The PDK used here is ASAP7 with modified .lib files: the timing, capacitance and power values were changed, while the .lef, .gds and wire RC files are unchanged. All results below are for the modified .lib, and differ from what the original PDK gives.

## src/rtl/ngp_pkg.sv

```systemverilog
// Shared definitions for the NGP writeback stage.
//   wb_state_e : writeback FSM states
//   DST_A/DST_D/DST_M : bit positions inside the 3-bit destination mask
package ngp_pkg;

  typedef enum logic [1:0] {
    ST_IDLE    = 2'd0,
    ST_WR_WAIT = 2'd1,
    ST_RD_WAIT = 2'd2,
    ST_DONE    = 2'd3
  } wb_state_e;

  localparam int DST_A = 2;
  localparam int DST_D = 1;
  localparam int DST_M = 0;

endpackage

```

## src/rtl/ngp_writeback.sv

```systemverilog
// NGP writeback stage: commits a handler result into the architectural
// A/D registers and the program counter, performs the optional *A store and
// refreshes the cached mem[A] value through a single-request memory port.
//
// Ports:
//   clk, rst_n               clock, asynchronous active-low reset
//   in_valid / in_ready      result handshake (ready only while idle)
//   result, jmp, dst         handler output, branch-taken flag, dest mask
//   a_reg, d_reg, amem_reg   architectural A, D and cached mem[A]
//   pc                       fetch program counter
//   retire                   one-cycle completion pulse
//   mem_req/we/addr/wdata    data-memory request, held until mem_ack
//   mem_ack, mem_rdata       memory completion and read data
module ngp_writeback
  import ngp_pkg::*;
#(
  parameter logic [15:0] RESET_PC = 16'h0000
) (
  input  logic        clk,
  input  logic        rst_n,
  input  logic        in_valid,
  output logic        in_ready,
  input  logic [15:0] result,
  input  logic        jmp,
  input  logic [2:0]  dst,
  output logic [15:0] a_reg,
  output logic [15:0] d_reg,
  output logic [15:0] amem_reg,
  output logic [15:0] pc,
  output logic        retire,
  output logic        mem_req,
  output logic        mem_we,
  output logic [15:0] mem_addr,
  output logic [15:0] mem_wdata,
  input  logic        mem_ack,
  input  logic [15:0] mem_rdata
);

  wb_state_e   state_q;
  logic [15:0] a_q, d_q, amem_q, pc_q;
  logic [15:0] a_d, d_d, pc_d;
  logic        retire_q;
  logic        mem_req_q, mem_we_q;
  logic [15:0] mem_addr_q, mem_wdata_q;
  // Remembers that the held instruction also wrote A, so the store must be
  // followed by a refresh read of the new A.
  logic        rd_after_wr_q;

  // Next architectural values for an accept; every source uses pre-accept A.
  always_comb begin
    a_d  = dst[DST_A] ? result : a_q;
    d_d  = dst[DST_D] ? result : d_q;
    pc_d = jmp ? a_q : (pc_q + 16'd1);
  end

  // Writeback FSM with all outputs registered.
  always_ff @(posedge clk or negedge rst_n) begin
    if (!rst_n) begin
      state_q       <= ST_IDLE;
      a_q           <= 16'h0000;
      d_q           <= 16'h0000;
      amem_q        <= 16'h0000;
      pc_q          <= RESET_PC;
      retire_q      <= 1'b0;
      mem_req_q     <= 1'b0;
      mem_we_q      <= 1'b0;
      mem_addr_q    <= 16'h0000;
      mem_wdata_q   <= 16'h0000;
      rd_after_wr_q <= 1'b0;
    end else begin
      retire_q <= 1'b0;
      case (state_q)
        ST_IDLE: begin
          if (in_valid) begin
            a_q           <= a_d;
            d_q           <= d_d;
            pc_q          <= pc_d;
            rd_after_wr_q <= dst[DST_A];
            if (dst[DST_M]) begin
              mem_addr_q  <= a_q;
              mem_wdata_q <= result;
              mem_we_q    <= 1'b1;
              mem_req_q   <= 1'b1;
              state_q     <= ST_WR_WAIT;
            end else if (dst[DST_A]) begin
              mem_addr_q <= result;
              mem_we_q   <= 1'b0;
              mem_req_q  <= 1'b1;
              state_q    <= ST_RD_WAIT;
            end else begin
              state_q <= ST_DONE;
            end
          end
        end
        ST_WR_WAIT: begin
          if (mem_ack) begin
            amem_q   <= mem_wdata_q;
            mem_we_q <= 1'b0;
            if (rd_after_wr_q) begin
              // Chain straight into the read: mem_req stays high.
              mem_addr_q <= a_q;
              state_q    <= ST_RD_WAIT;
            end else begin
              mem_req_q <= 1'b0;
              state_q   <= ST_DONE;
            end
          end
        end
        ST_RD_WAIT: begin
          if (mem_ack) begin
            amem_q    <= mem_rdata;
            mem_req_q <= 1'b0;
            state_q   <= ST_DONE;
          end
        end
        ST_DONE: begin
          retire_q <= 1'b1;
          state_q  <= ST_IDLE;
        end
        default: begin
          mem_req_q <= 1'b0;
          mem_we_q  <= 1'b0;
          state_q   <= ST_IDLE;
        end
      endcase
    end
  end

  assign in_ready  = (state_q == ST_IDLE);
  assign a_reg     = a_q;
  assign d_reg     = d_q;
  assign amem_reg  = amem_q;
  assign pc        = pc_q;
  assign retire    = retire_q;
  assign mem_req   = mem_req_q;
  assign mem_we    = mem_we_q;
  assign mem_addr  = mem_addr_q;
  assign mem_wdata = mem_wdata_q;

endmodule

```

## config.mk

```make
export PLATFORM = asap7
export DESIGN_NAME = ngp_writeback
export DESIGN_NICKNAME = d
export VERILOG_FILES = /design/src/rtl/ngp_pkg.sv /design/src/rtl/ngp_writeback.sv
export SDC_FILE = /design/constraint.sdc
export NUM_CORES = 1
export LEC_CHECK = 0
export BUFFER_PORTS_ARGS = -buffer_cell BUFx4_ASAP7_75t_R
export CAP_MARGIN = 10
export CORE_ASPECT_RATIO = 0.75
export CORE_MARGIN = 2
export CORE_UTILIZATION = 40
export CORNER = WC
export CTS_CLUSTER_SIZE = 20
export DETAILED_ROUTE_END_ITERATION = 10
export PLACE_DENSITY = 0.72
export SYNTH_ARGS = -nofsm -noshare
export SYNTH_HDL_FRONTEND = slang
export SYNTH_SLANG_ARGS = --single-unit
export TNS_END_PERCENT = 20
export WC_NLDM_LIB_FILES = /design/modified/asap7sc7p5t_AO_RVT_SS_nldm_211120.lib /design/modified/asap7sc7p5t_INVBUF_RVT_SS_nldm_220122.lib /design/modified/asap7sc7p5t_OA_RVT_SS_nldm_211120.lib /design/modified/asap7sc7p5t_SIMPLE_RVT_SS_nldm_211120.lib /design/modified/asap7sc7p5t_SEQ_RVT_SS_nldm_220123.lib
```

## constraint.sdc

```tcl
# times in ps, capacitances in fF
create_clock -name clk -period 770 [get_ports clk]
set_input_delay 38.5 -clock clk [delete_from_list [all_inputs] [get_ports clk]]
set_output_delay 38.5 -clock clk [all_outputs]
set_load 0.5 [all_outputs]
```

## asap7_excerpts/config.mk

```make
# Excerpt of asap7/config.mk
# A value set with ?= is a default, which the design's own settings replace.
export DONT_USE_CELLS          = *x1p*_ASAP7* *xp*_ASAP7*
export DONT_USE_CELLS          += SDF* ICG*
export IO_PLACER_H             ?= M4
export IO_PLACER_V             ?= M5
export MIN_ROUTING_LAYER       ?= M2
export MIN_CLK_ROUTING_LAYER   ?= M4
export MAX_ROUTING_LAYER       ?= M7
```

## asap7_excerpts/tech.lef

```lef
# Excerpt of asap7/lef/asap7_tech_1x_201209.lef
LAYER M1
  TYPE ROUTING ;
  DIRECTION VERTICAL ;
  PITCH 0.036 ;
  WIDTH 0.018 ;
END M1
LAYER M2
  TYPE ROUTING ;
  DIRECTION HORIZONTAL ;
  WIDTH 0.018 ;
  PITCH 0.045 0.036 ;
END M2
LAYER M3
  TYPE ROUTING ;
  DIRECTION VERTICAL ;
  PITCH 0.036 ;
  WIDTH 0.018 ;
END M3
LAYER M4
  TYPE ROUTING ;
  DIRECTION HORIZONTAL ;
  PITCH 0.048 ;
  WIDTH 0.024 ;
END M4
LAYER M5
  TYPE ROUTING ;
  DIRECTION VERTICAL ;
  PITCH 0.048 ;
  WIDTH 0.024 ;
END M5
LAYER M6
  TYPE ROUTING ;
  DIRECTION HORIZONTAL ;
  PITCH 0.064 ;
  WIDTH 0.032 ;
END M6
LAYER M7
  TYPE ROUTING ;
  DIRECTION VERTICAL ;
  PITCH 0.064 ;
  WIDTH 0.032 ;
  TYPE ROUTING ;
  DIRECTION VERTICAL ;
END M7
# Excerpt of asap7/lef/asap7sc7p5t_28_R_1x_220121a.lef
SITE asap7sc7p5t
  CLASS CORE ;
  SIZE 0.054 BY 0.270 ;
END asap7sc7p5t
```

## asap7_excerpts/setRC.tcl

```tcl
# Excerpt of asap7/setRC.tcl
# kohm/um and fF/um, for estimates until the routed wires are extracted.
set_layer_rc -layer M2 -resistance 4.62311E-02 -capacitance 1.84542E-01
set_layer_rc -layer M3 -resistance 3.63251E-02 -capacitance 1.53955E-01
set_layer_rc -layer M4 -resistance 2.03083E-02 -capacitance 1.89434E-01
set_layer_rc -layer M5 -resistance 1.93005E-02 -capacitance 1.71593E-01
set_layer_rc -layer M6 -resistance 1.18619E-02 -capacitance 1.76146E-01
set_layer_rc -layer M7 -resistance 1.25311E-02 -capacitance 1.47030E-01
set_wire_rc -signal -resistance 3.23151E-02 -capacitance 1.73323E-01
set_wire_rc -clock -resistance 5.13971E-02 -capacitance 1.44549E-01
```

## asap7_excerpts/modified/cells.lib

```liberty
/* modified .lib: these are not the original PDK's values */
/* Excerpt of the modified library that the flow read. Cells: for some kinds of gate, the type with
   the most total area after synthesis of run 1. Some cells of the worst setup path after synthesis
   of run 1 are included. Delay tables are given for some arcs of that path, cut to the rows and
   columns near its slews and loads. Of an arc's conditions, only those that set its delay on the
   path are kept. Further tables are examples, with their first few index points only. All files
   have the units and conditions of the first. Other cells, attributes and tables are omitted. */
/* /design/modified/asap7sc7p5t_AO_RVT_SS_nldm_211120.lib (modified) */
library (asap7sc7p5t_AO_RVT_SS_nldm_211120) {
  delay_model : table_lookup;
  capacitive_load_unit (1,ff);
  leakage_power_unit : "1pW";
  time_unit : "1ps";
  voltage_unit : "1V";
  nom_voltage : 0.63;
  lu_table_template (delay_template_7x7_x1) {
    variable_1 : input_net_transition;
    variable_2 : total_output_net_capacitance;
  }
  power_lut_template (power_template_7x7_x1) {
    variable_1 : input_transition_time;
    variable_2 : total_output_net_capacitance;
  }
  cell (AO21x1_ASAP7_75t_R) {
    area : 0.08748;
    leakage_power () {
      value : 590.361;
    }
    pin (Y) {
      direction : output;
      function : "(A1 * A2) + (B)";
      timing () {
        related_pin : "A1";
        timing_sense : positive_unate;
        timing_type : combinational;
        cell_rise (delay_template_7x7_x1) {
          index_1 ("5, 10");
          index_2 ("0.72, 1.44, 2.88");
          values ( \
            "25.021, 30.3453, 40.1547", \
            "26.3014, 31.6289, 41.4369" \
          );
        }
      }
      internal_power () {
        related_pin : "B";
        when : "(!A1 * !A2)";
        rise_power (power_template_7x7_x1) {
          index_1 ("5, 10");
          index_2 ("0.72, 1.44, 2.88");
          values ( \
            "0.144493, 0.149233, 0.152855", \
            "0.140307, 0.145231, 0.149196" \
          );
        }
      }
    }
    pin (A1) {
      direction : input;
      capacitance : 0.545376;
      rise_capacitance : 0.545376;
      fall_capacitance : 0.537484;
    }
    pin (A2) {
      direction : input;
      capacitance : 0.559947;
      rise_capacitance : 0.559695;
      fall_capacitance : 0.559947;
    }
    pin (B) {
      direction : input;
      capacitance : 0.560889;
      rise_capacitance : 0.556861;
      fall_capacitance : 0.560889;
    }
  }
}
/* /design/modified/asap7sc7p5t_INVBUF_RVT_SS_nldm_220122.lib (modified) */
library (asap7sc7p5t_INVBUF_RVT_SS_nldm_211120) {
  lu_table_template (delay_template_7x7_x1) {
    variable_1 : input_net_transition;
    variable_2 : total_output_net_capacitance;
  }
  power_lut_template (power_template_7x7_x1) {
    variable_1 : input_transition_time;
    variable_2 : total_output_net_capacitance;
  }
  cell (BUFx2_ASAP7_75t_R) {
    area : 0.0729;
    leakage_power () {
      value : 1471;
    }
    pin (Y) {
      direction : output;
      function : "A";
    }
    pin (A) {
      direction : input;
      capacitance : 0.47611;
      rise_capacitance : 0.47611;
      fall_capacitance : 0.475992;
    }
  }
  cell (BUFx6f_ASAP7_75t_R) {
    area : 0.1458;
    pin (Y) {
      direction : output;
      function : "A";
      timing () {
        related_pin : "A";
        timing_sense : positive_unate;
        timing_type : combinational;
        cell_fall (delay_template_7x7_x1) {
          index_1 ("20, 40");
          index_2 ("2.88, 5.76, 11.52");
          values ( \
            "24.7751, 27.6856, 32.5408", \
            "30.6924, 33.6227, 38.4525" \
          );
        }
      }
    }
    pin (A) {
      direction : input;
      capacitance : 1.05209;
      rise_capacitance : 1.05209;
      fall_capacitance : 1.05094;
    }
  }
  cell (INVx1_ASAP7_75t_R) {
    area : 0.04374;
    leakage_power () {
      value : 311.15;
    }
    pin (Y) {
      direction : output;
      function : "!A";
      timing () {
        related_pin : "A";
        timing_sense : negative_unate;
        timing_type : combinational;
        cell_rise (delay_template_7x7_x1) {
          index_1 ("5, 10, 20");
          index_2 ("0.72, 1.44, 2.88");
          values ( \
            "9.83667, 14.4771, 23.6399", \
            "11.5884, 16.2608, 25.4342", \
            "15.0579, 19.8285, 29.0224" \
          );
        }
      }
      internal_power () {
        related_pin : "A";
        rise_power (power_template_7x7_x1) {
          index_1 ("5, 10, 20");
          index_2 ("0.72, 1.44");
          values ( \
            "0.0920433, 0.0934642", \
            "0.0894121, 0.0914374", \
            "0.0863972, 0.0877975" \
          );
        }
      }
    }
    pin (A) {
      direction : input;
      capacitance : 0.677156;
      rise_capacitance : 0.677156;
      fall_capacitance : 0.676391;
    }
  }
}
/* /design/modified/asap7sc7p5t_OA_RVT_SS_nldm_211120.lib (modified) */
library (asap7sc7p5t_OA_RVT_SS_nldm_211120) {
  lu_table_template (delay_template_7x7_x1) {
    variable_1 : input_net_transition;
    variable_2 : total_output_net_capacitance;
  }
  cell (OA211x2_ASAP7_75t_R) {
    area : 0.11664;
    leakage_power () {
      value : 1055.02;
    }
    pin (Y) {
      direction : output;
      function : "(A1 * B * C) + (A2 * B * C)";
      timing () {
        related_pin : "B";
        timing_sense : positive_unate;
        timing_type : combinational;
        when : "(A1 * A2 * C)";
        cell_fall (delay_template_7x7_x1) {
          index_1 ("10, 20, 40");
          index_2 ("1.44, 2.88");
          values ( \
            "49.4757, 55.1407", \
            "52.3901, 58.0527", \
            "58.7823, 64.4411" \
          );
        }
      }
    }
    pin (A1) {
      direction : input;
      capacitance : 0.420842;
      rise_capacitance : 0.41855;
      fall_capacitance : 0.420842;
    }
    pin (A2) {
      direction : input;
      capacitance : 0.447705;
      rise_capacitance : 0.447705;
      fall_capacitance : 0.447286;
    }
    pin (B) {
      direction : input;
      capacitance : 0.339396;
      rise_capacitance : 0.339396;
      fall_capacitance : 0.33474;
    }
    pin (C) {
      direction : input;
      capacitance : 0.348895;
      rise_capacitance : 0.348895;
      fall_capacitance : 0.34249;
    }
  }
}
/* /design/modified/asap7sc7p5t_SIMPLE_RVT_SS_nldm_211120.lib (modified) */
library (asap7sc7p5t_SIMPLE_RVT_SS_nldm_211120) {
  lu_table_template (delay_template_7x7_x1) {
    variable_1 : input_net_transition;
    variable_2 : total_output_net_capacitance;
  }
  cell (AND3x1_ASAP7_75t_R) {
    area : 0.08748;
    leakage_power () {
      value : 768.978;
    }
    pin (Y) {
      direction : output;
      function : "(A * B * C)";
      timing () {
        related_pin : "A";
        timing_sense : positive_unate;
        timing_type : combinational;
        cell_rise (delay_template_7x7_x1) {
          index_1 ("5, 10");
          index_2 ("0.72, 1.44, 2.88");
          values ( \
            "43.0428, 50.8729, 64.457", \
            "44.6675, 52.4515, 66.0744" \
          );
        }
      }
    }
    pin (A) {
      direction : input;
      capacitance : 0.609021;
      rise_capacitance : 0.607221;
      fall_capacitance : 0.609021;
    }
    pin (B) {
      direction : input;
      capacitance : 0.567358;
      rise_capacitance : 0.567358;
      fall_capacitance : 0.557202;
    }
    pin (C) {
      direction : input;
      capacitance : 0.566481;
      rise_capacitance : 0.566481;
      fall_capacitance : 0.554363;
    }
  }
  cell (NAND2x1_ASAP7_75t_R) {
    area : 0.08748;
    leakage_power () {
      value : 397.761;
    }
    pin (Y) {
      direction : output;
      function : "(!A) + (!B)";
      timing () {
        related_pin : "A";
        timing_sense : negative_unate;
        timing_type : combinational;
        cell_rise (delay_template_7x7_x1) {
          index_1 ("5, 10, 20");
          index_2 ("0.72, 1.44");
          values ( \
            "20.3799, 26.8421", \
            "22.6184, 29.1361", \
            "27.435, 33.9131" \
          );
        }
      }
    }
    pin (A) {
      direction : input;
      capacitance : 0.934148;
      rise_capacitance : 0.934148;
      fall_capacitance : 0.901344;
    }
    pin (B) {
      direction : input;
      capacitance : 0.933688;
      rise_capacitance : 0.933596;
      fall_capacitance : 0.933688;
    }
  }
  cell (NOR2x1_ASAP7_75t_R) {
    area : 0.08748;
    leakage_power () {
      value : 825.043;
    }
    pin (Y) {
      direction : output;
      function : "(!A * !B)";
      timing () {
        related_pin : "A";
        timing_sense : negative_unate;
        timing_type : combinational;
        cell_rise (delay_template_7x7_x1) {
          index_1 ("5, 10");
          index_2 ("0.72, 1.44");
          values ( \
            "14.2236, 18.9667", \
            "15.8883, 20.6666" \
          );
        }
      }
    }
    pin (A) {
      direction : input;
      capacitance : 0.959009;
      rise_capacitance : 0.931354;
      fall_capacitance : 0.959009;
    }
    pin (B) {
      direction : input;
      capacitance : 0.974767;
      rise_capacitance : 0.974767;
      fall_capacitance : 0.97301;
    }
  }
  cell (OR3x1_ASAP7_75t_R) {
    area : 0.08748;
    leakage_power () {
      value : 721.044;
    }
    pin (Y) {
      direction : output;
      function : "(A) + (B) + (C)";
      timing () {
        related_pin : "C";
        timing_sense : positive_unate;
        timing_type : combinational;
        cell_fall (delay_template_7x7_x1) {
          index_1 ("20, 40");
          index_2 ("0.72, 1.44");
          values ( \
            "43.0495, 48.184", \
            "46.4642, 51.5926" \
          );
        }
      }
    }
    pin (A) {
      direction : input;
      capacitance : 0.763359;
      rise_capacitance : 0.763359;
      fall_capacitance : 0.76233;
    }
    pin (B) {
      direction : input;
      capacitance : 0.710155;
      rise_capacitance : 0.70099;
      fall_capacitance : 0.710155;
    }
    pin (C) {
      direction : input;
      capacitance : 0.710879;
      rise_capacitance : 0.698461;
      fall_capacitance : 0.710879;
    }
  }
  cell (OR4x1_ASAP7_75t_R) {
    area : 0.10206;
    pin (Y) {
      direction : output;
      function : "(A) + (B) + (C) + (D)";
      timing () {
        related_pin : "D";
        timing_sense : positive_unate;
        timing_type : combinational;
        cell_fall (delay_template_7x7_x1) {
          index_1 ("10, 20, 40, 80");
          index_2 ("0.72, 1.44");
          values ( \
            "53.8564, 59.7244", \
            "55.5256, 61.4013", \
            "58.4894, 64.3719", \
            "63.5877, 69.5452" \
          );
        }
      }
    }
    pin (A) {
      direction : input;
      capacitance : 0.770043;
      rise_capacitance : 0.770043;
      fall_capacitance : 0.766126;
    }
    pin (B) {
      direction : input;
      capacitance : 0.708733;
      rise_capacitance : 0.699839;
      fall_capacitance : 0.708733;
    }
    pin (C) {
      direction : input;
      capacitance : 0.703136;
      rise_capacitance : 0.692146;
      fall_capacitance : 0.703136;
    }
    pin (D) {
      direction : input;
      capacitance : 0.729675;
      rise_capacitance : 0.716254;
      fall_capacitance : 0.729675;
    }
  }
  cell (OR5x2_ASAP7_75t_R) {
    area : 0.13122;
    pin (Y) {
      direction : output;
      function : "(A) + (B) + (C) + (D) + (E)";
      timing () {
        related_pin : "B";
        timing_sense : positive_unate;
        timing_type : combinational;
        cell_fall (delay_template_7x7_x1) {
          index_1 ("80, 160");
          index_2 ("1.44, 2.88");
          values ( \
            "87.415, 94.9567", \
            "100.168, 107.866" \
          );
        }
      }
    }
    pin (A) {
      direction : input;
      capacitance : 0.670505;
      rise_capacitance : 0.670505;
      fall_capacitance : 0.660752;
    }
    pin (B) {
      direction : input;
      capacitance : 0.600581;
      rise_capacitance : 0.595618;
      fall_capacitance : 0.600581;
    }
    pin (C) {
      direction : input;
      capacitance : 0.598285;
      rise_capacitance : 0.590521;
      fall_capacitance : 0.598285;
    }
    pin (D) {
      direction : input;
      capacitance : 0.601543;
      rise_capacitance : 0.591104;
      fall_capacitance : 0.601543;
    }
    pin (E) {
      direction : input;
      capacitance : 0.654024;
      rise_capacitance : 0.640288;
      fall_capacitance : 0.654024;
    }
  }
  cell (TIEHIx1_ASAP7_75t_R) {
    area : 0.04374;
    leakage_power () {
      value : 0.519119;
    }
    pin (H) {
      direction : output;
      function : "1";
    }
  }
  cell (XOR2x2_ASAP7_75t_R) {
    area : 0.16038;
    leakage_power () {
      value : 1415.36;
    }
    pin (Y) {
      direction : output;
      function : "(A * !B) + (!A * B)";
      timing () {
        related_pin : "A";
        timing_sense : positive_unate;
        timing_type : combinational;
        when : "!B";
        cell_rise (delay_template_7x7_x1) {
          index_1 ("5, 10");
          index_2 ("1.44, 2.88");
          values ( \
            "42.7635, 50.6677", \
            "44.6491, 52.5364" \
          );
        }
      }
    }
    pin (A) {
      direction : input;
      capacitance : 1.06754;
      rise_capacitance : 0.987219;
      fall_capacitance : 1.06754;
    }
    pin (B) {
      direction : input;
      capacitance : 1.13546;
      rise_capacitance : 1.13546;
      fall_capacitance : 1.12537;
    }
  }
}
/* /design/modified/asap7sc7p5t_SEQ_RVT_SS_nldm_220123.lib (modified) */
library (asap7sc7p5t_SEQ_RVT_SS_nldm_220123) {
  lu_table_template (delay_template_7x7) {
    variable_1 : input_net_transition;
    variable_2 : total_output_net_capacitance;
  }
  power_lut_template (passive_power_template_7x1) {
    variable_1 : input_transition_time;
  }
  cell (DFFASRHQNx1_ASAP7_75t_R) {
    area : 0.37908;
    leakage_power () {
      value : 2162.37;
    }
    pin (QN) {
      direction : output;
      function : "IQN";
      timing () {
        related_pin : "CLK";
        timing_sense : non_unate;
        timing_type : rising_edge;
        cell_fall (delay_template_7x7) {
          index_1 ("5, 10");
          index_2 ("2.88, 5.76, 11.52");
          values ( \
            "136.101, 163.022, 205.814", \
            "138.532, 165.435, 208.274" \
          );
        }
      }
    }
    pin (CLK) {
      direction : input;
      capacitance : 0.581536;
      rise_capacitance : 0.581536;
      fall_capacitance : 0.580751;
      internal_power () {
        when : "(!D * !RESETN * !SETN * !QN)";
        rise_power (passive_power_template_7x1) {
          index_1 ("5, 10, 20");
          values ( \
            "0.32477, 0.322365, 0.318555" \
          );
        }
      }
    }
    pin (D) {
      direction : input;
      capacitance : 0.707267;
      rise_capacitance : 0.707267;
      fall_capacitance : 0.699069;
    }
    pin (RESETN) {
      direction : input;
      capacitance : 0.943394;
      rise_capacitance : 0.943394;
      fall_capacitance : 0.939428;
    }
    pin (SETN) {
      direction : input;
      capacitance : 1.37539;
      rise_capacitance : 1.37539;
      fall_capacitance : 1.37471;
    }
    ff (IQN,IQNN) {
      clear : "!SETN";
      clocked_on : "CLK";
      next_state : "!D";
      preset : "!RESETN";
    }
  }
}
```

# results with the modified .lib
== Use of the excerpt's cells after synthesis of run 1 ==
{| class="wikitable"
|+ Cells by type
! library cell !! count !! total area (sq um)
|-
| DFFASRHQNx1 || 102 || 38.666
|-
| AO21x1 || 65 || 5.686
|-
| INVx1 || 107 || 4.680
|-
| OA211x2 || 35 || 4.082
|-
| NAND2x1 || 39 || 3.412
|-
| NOR2x1 || 39 || 3.412
|-
| BUFx2 || 28 || 2.041
|-
| AND3x1 || 22 || 1.925
|-
| OR3x1 || 11 || 0.962
|-
| BUFx6f || 5 || 0.729
|-
| OR4x1 || 5 || 0.510
|-
| XOR2x2 || 1 || 0.160
|-
| OR5x2 || 1 || 0.131
|-
| TIEHIx1 || 1 || 0.044
|-
| types not in the excerpt (20) || 93 || 10.789
|-
| total || 554 || 77.230
|}

== Worst setup path after synthesis of run 1, arc by arc ==
Ideal clock, no wire load.

* Kind: register to register
* Launch clock arrival: 0.0 ps

{| class="wikitable"
|+ Arc by arc
! library cell !! pins !! transitions !! input transition (ps) !! fanout !! load (fF) !! cell delay (ps)
|-
| DFFASRHQNx1 || CLK -> QN || rise -> fall || 0.0 || 6 || 4.22 || 146.2
|-
| OR5x2 || B -> Y || fall -> fall || 95.2 || 4 || 2.65 || 96.2
|-
| OR3x1 || C -> Y || fall -> fall || 37.7 || 1 || 1.05 || 48.4
|-
| BUFx6f || A -> Y || fall -> fall || 22.6 || 9 || 7.19 || 29.7
|-
| OR4x1 || D -> Y || fall -> fall || 16.7 || 2 || 1.41 || 60.6
|-
| OR4x1 || D -> Y || fall -> fall || 29.0 || 1 || 0.33 || 53.7
|-
| OA211x2 || B -> Y || fall -> fall || 17.4 || 1 || 1.05 || 50.1
|-
| BUFx6f || A -> Y || fall -> fall || 20.5 || 1 || 0.70 || 22.7
|}

* Data arrival time: 507.6 ps
* Data required time: 756.5 ps
* Path slack: 248.9 ps

# results with the modified .lib
==> results_dict.tcl, run 1 <==
set metrics [dict create \
    status "completed" \
    powerDensity_nw_per_um2 8600 \
    area_growth_pct 29.1 \
    io_pins 140 \
    slew_violations 0 \
    yosys.cell_types.count 34 \
    setup_viol 0 \
    place_inst 852 \
    fmax_mhz 1520 \
    vias 6042 \
    synth_area_per_cell_um2 0.139 \
    period_needed_ps 656 \
    finClkSkew_ps 6.72 \
    seq_area_frac_synth 0.501 \
    synth_comb_area_leader "compound AO/OA/AOI/OAI gates" \
    grt_pass1_wl_um 3030 \
    grtUsageTotal 0.0729 \
    path_class "flop to flop" \
    synthSimpleGateAreaFrac 0.160 \
    io_buffers 139 \
    core_area_um2 186 \
    cp-end-kind "flop" \
    p_leak_nw 559 \
    die_h_um 16.0 \
    die-area_um2 321 \
    crit_path_max_fanout 19 \
    synthAdderAreaFrac 0 \
    cts_tree "done" \
    syn_inst 554 \
    core.rowCount 43 \
    cp-start-kind "flop" \
    cp.arrival_ps 701 \
    m2Wirelength_um 696 \
    clock_latency_ps 85 \
    timing.reg2reg.setup_slack_ps 114 \
    required_ps 815 \
    clk_pin_slew_worst_paths_ps 44 \
    dp_hpwl_um 1530 \
    drive_gt1_frac 0.317 \
    drt-total-wl_um 1970 \
    root_buffer "BUFx4" \
    peakVddDrop_v 0.00468 \
    netlist_area_um2 77.2 \
    wl_per_cell_um 2.20 \
    relSlewSlack 0.101 \
    drt-pass1-iter-count 4 \
    die_w_um 20.0 \
    clock_sinks 102 \
    setup_tns_ps 0 \
    antenna_cells 0 \
    routabilityCongestion 0.548 \
    grt.overflow.total 0 \
    synth_xor_area_frac 0.00208 \
    worst_pin_slew_ps 288 \
    grt_start_max_net_pins 65 \
    max-clock-path-buffers 2 \
    ys_seq_elements 102 \
    fin_nets 849 \
    grt_pass1_vias 5456 \
    hp-class "primary input to async pin" \
    yosysWarnings 1 \
    ant_nets 0 \
    route.m4.wl_um 294 \
    final_cells 899 \
    cts_htree_levels 3 \
    drv_cap 0 \
    final_hold_viol_count 0 \
    wl_m3_um 894 \
    avgViaCountPerCell 6.72 \
    first_iter_violations 187 \
    post-route-period-util 0.852 \
    cts_buffers 9 \
    rsz0062_at_grt "false" \
    drc 0 \
    synth-compound-area-share 0.233 \
    start_util 0.416 \
    fillers 967 \
]
-- cell families after synthesis --
kind of cell / count (synthesis)
buffers and inverters: 144
AOI/OAI and AO/OA: 169
xor gates and xnor gates: 1
DFF: 102
other: 1
and+or+nand+nor: 137
-- layout by cell type, fill, tap and decap left out, types with 22 or more instances in the layout --
cell type      n
BUFx4        147
INVx1        107
DFFASRHQNx1  102
TIEHIx1      102
AO21x1        65
NOR2x1        39
NAND2x1       39
AOI21x1       36
OA211x2       35
BUFx2         31
AND3x1        22
-- cell type report --
type	count	area (um2)	area share
tie	102	4.46	0.0447
tap	86	2.51	0.0251
timing repair buffer	180	17.4	0.175
sequential	102	38.7	0.388
clock buffer	11	1.09	0.0110
clock inverter	4	0.350	0.00351
inverter	107	4.68	0.0469
multi-input combinational	307	30.5	0.306
-- per-layer routing --
layer  global-route usage  vias to the layer above  share of wire
M3                  0.134                      462           0.45
M5                 0.0208                        0          0.045
M1                      -                     2216              -
M4                 0.0391                       84           0.15
M6                      0                        0              0
M7                      0                        -              0
M2                  0.165                     3280           0.35
-- where the power goes --
part	switching, W	internal, W	total (W)
Clock	0.0000486	0.0000244	0.0000730
Sequential	0.0000615	0.000327	0.000388
Combinational	0.000149	0.000247	0.000396
Total	0.000259	0.000598	0.000858
-- cell usage after synthesis --
master / instances / area share
NAND2x1: 39 / 0.044
OR2x2: 2 / 0.0023
BUFx4f: 2 / 0.0030
OR4x1: 5 / 0.0066
AOI21x1: 36 / 0.054
AND4x1: 1 / 0.0013
NAND2x2: 1 / 0.0019
AO221x1: 1 / 0.0019
OR3x1: 11 / 0.012
OA211x2: 35 / 0.053
AO22x1: 4 / 0.0068
OAI22x1: 3 / 0.0057
TIEHIx1: 1 / 0.00057
AO21x1: 65 / 0.074
INVx1: 107 / 0.061
BUFx5: 1 / 0.0015
OR4x2: 2 / 0.0030
BUFx6f: 5 / 0.0094
DFFASRHQNx1: 102 / 0.50
BUFx2: 28 / 0.026
AOI211x1: 1 / 0.0023
OA21x2: 9 / 0.012
NOR2x1: 39 / 0.044
AND2x4: 1 / 0.0019
OR2x4: 1 / 0.0015
OR5x1: 2 / 0.0030
OAI21x1: 5 / 0.0076
AND2x2: 10 / 0.011
BUFx8: 1 / 0.0023
AND3x1: 22 / 0.025
XOR2x2: 1 / 0.0021
AO32x1: 7 / 0.011
OR5x2: 1 / 0.0017
AOI22x1: 3 / 0.0057
-- stage by stage --
stage / setup slack (ps) / util / total power (W) / area (um2) / hold WS (ps)
2_1_floorplan: 249 / - / 0.000640 / 81.6 / 1.50
6_report: 114 / 0.537 / 0.000858 / 99.7 / 4.91
5_1_grt: 91.8 / 0.537 / 0.000889 / 99.7 / 0.0478
3_5_place_dp: 121 / 0.516 / 0.000792 / 95.8 / 68.2
3_3_place_gp: 140 / 0.516 / 0.000786 / 95.8 / 69.4
4_1_cts: 115 / 0.534 / 0.000863 / 99.1 / 1.31
-- worst max-delay path, cell delays in order (launching register included) --
cell	delay, ps
DFFASRHQNx1	202
AND2x4	95
NAND2x2	97
AOI22x1	102
OA211x2	90
AOI21x1	22
-- worst paths after layout --
kind                              from            to  depth (start not counted)
min reg2reg                amem_reg[0]   amem_reg[0]                          1
min in group clk             result[1]      d_reg[1]                          3
max                         state_q[0]   mem_addr[5]                          5
max reg2reg                 state_q[0]   mem_addr[5]                          5
min                              rst_n   amem_reg[0]                          4
max in group asynchronous        rst_n  amem_reg[10]                          4
-- repair_timing --
action	CTS	global route
hold buffers	23	9
setup buffers	0	0
endpoints found under the hold margin	106	14
Power figures use the tool's default switching activity.
==> run 2, diff against run 1 <==
--- a/config.mk
+++ b/config.mk
@@ -8,12 +8,11 @@
 export BUFFER_PORTS_ARGS = -buffer_cell BUFx4_ASAP7_75t_R
 export CAP_MARGIN = 10
 export CORE_ASPECT_RATIO = 0.75
-export CORE_MARGIN = 2
 export CORE_UTILIZATION = 40
 export CORNER = WC
 export CTS_CLUSTER_SIZE = 20
 export DETAILED_ROUTE_END_ITERATION = 10
-export PLACE_DENSITY = 0.72
+export PLACE_DENSITY = 0.7
 export SYNTH_ARGS = -nofsm -noshare
 export SYNTH_HDL_FRONTEND = slang
 export SYNTH_SLANG_ARGS = --single-unit
# results with the modified .lib
==> results_dict.tcl, run 2 (synthesized netlist as in run 1, its figures left out) <==
set metrics [dict create \
    detailed_place.area_um2 96.1 \
    p_leak_nw 572 \
    grt.overflow.total 0 \
    cp-start-kind "flop" \
    setup_tns_ps 0 \
    final_hold_viol_count 0 \
    cp.arrival_ps 646 \
    die_w_um 18.0 \
    finClkSkew_ps 7.15 \
    critPathMostFrequentCell "BUFx3" \
    core.rowCount 44 \
    core_area_um2 190 \
    die-area_um2 253 \
    grt_pass1_wl_um 2870 \
    final_common_cell "BUFx4" \
    ant_nets 0 \
    grt_start_max_net_pins 69 \
    powerDensity_nw_per_um2 8610 \
    worst_pin_slew_ps 227 \
    slew_violations 0 \
    period_needed_ps 594 \
    hp-class "primary input to flop" \
    dp_hpwl_um 1370 \
    start_util 0.407 \
    first_iter_violations 118 \
    fin_nets 854 \
    cp_slowest_cell "DFFASRHQNx1" \
    drv_cap 0 \
    rsz0062_at_grt "false" \
    routabilityCongestion 0.537 \
    peakVddDrop_v 0.00284 \
    fillers 1017 \
    regArea_um2 38.7 \
    io_buffers 139 \
    cts_buffers 9 \
    vias 6026 \
    multiInputGateArea_um2 30.5 \
    drt-pass1-iter-count 5 \
    crit_path_max_fanout 18 \
    grt_pass1_vias 5644 \
    relSlewSlack 0.290 \
    root_buffer "BUFx4" \
    fin_area_um2 101 \
    postCtsHoldBufs 23 \
    final_cell_mix "BUFx4, INVx1, DFFASRHQNx1, TIEHIx1, AO21x1" \
    die_h_um 14.0 \
    required_ps 822 \
    wl_per_cell_um 2.01 \
    clock_sinks 102 \
    final_cells 907 \
    status "completed" \
    avgViaCountPerCell 6.64 \
    cts_htree_levels 3 \
    p_total_w 0.000866 \
    io_pins 140 \
    cts_tree "done" \
    setup_viol 0 \
    fmax_mhz 1680 \
    clk_pin_slew_worst_paths_ps 42 \
    drive_gt1_frac 0.322 \
    grtUsageTotal 0.0882 \
    antenna_cells 0 \
    drc 0 \
    drt-total-wl_um 1830 \
    max-clock-path-buffers 2 \
    postCtsSetupBuffers 0 \
    area_growth_pct 30.3 \
    crit_chain "AND2x4, NAND2x2, BUFx3, AO22x1, BUFx3, AO21x1" \
    cp-end-kind "flop" \
    clock_latency_ps 86 \
    place_inst 856 \
    cpPeakStageDelay_ps 215 \
    post-route-period-util 0.771 \
    path_class "flop to flop" \
]
==> run 2: cell count changes in the layout (fill, tap and decap cells not counted) <==
cell	change
BUFx10	+3
BUFx2	+3
BUFx3	+1
INVx5	-1
==> run 2: through the flow <==
step / hold slack (ps) / utilization / setup WS (ps)
3_5_place_dp: 74.6 / 0.506 / 184
4_1_cts: 0.688 / 0.525 / 179
5_1_grt: 0.246 / 0.530 / 160
6_report: 4.96 / 0.530 / 176
2_1_floorplan: 1.50 / - / 249
3_3_place_gp: 74.0 / 0.506 / 197
==> run 2: layer usage <==
metal / track usage / vias up / wire (um)
M1: - / 2227 / -
M5: 0.0237 / 0 / 72
M4: 0.0357 / 89 / 218
M7: 0 / - / 0
M3: 0.166 / 416 / 866
M6: 0 / 0 / 0
M2: 0.208 / 3294 / 670
==> run 2: final cells by class <==
cell class,count,area share
Sequential cell,102,0.384
Tap cell,88,0.0255
Tie cell,102,0.0443
Timing Repair Buffer,185,0.177
Inverter,107,0.0465
Multi-Input combinational cell,307,0.304
Clock buffer,13,0.0161
Clock inverter,3,0.00246
==> run 2: critical path: cells and delay by family (launching register included) <==
kind / cells / cell delay [ps]
AOI/OAI and AO/OA: 2 / 93
and+or+nand+nor: 2 / 140
buffers and inverters: 2 / 108
DFF: 1 / 215
==> run 2: path summary, 6_finish.rpt <==
check	startpoint	end	slack (ps)	cells after the start
setup / recovery	state_q[1]	mem_addr[8]	176	6
hold / removal	result[9]	d_reg[9]	5	3
setup reg to reg	state_q[1]	mem_addr[8]	176	6
hold reg to reg	amem_reg[0]	amem_reg[0]	109	1
max in group asynchronous	rst_n	mem_wdata[12]	669	5
min in group asynchronous	rst_n	mem_addr[0]	16	5
==> run 2: power by group <==
part           leakage [nW]  switching (W)  internal (W)  total (W)
Combinational           415       0.000144      0.000246   0.000391
Sequential              133      0.0000631      0.000327   0.000390
Clock                  24.3      0.0000482     0.0000364  0.0000846
Total                   572       0.000256      0.000610   0.000866
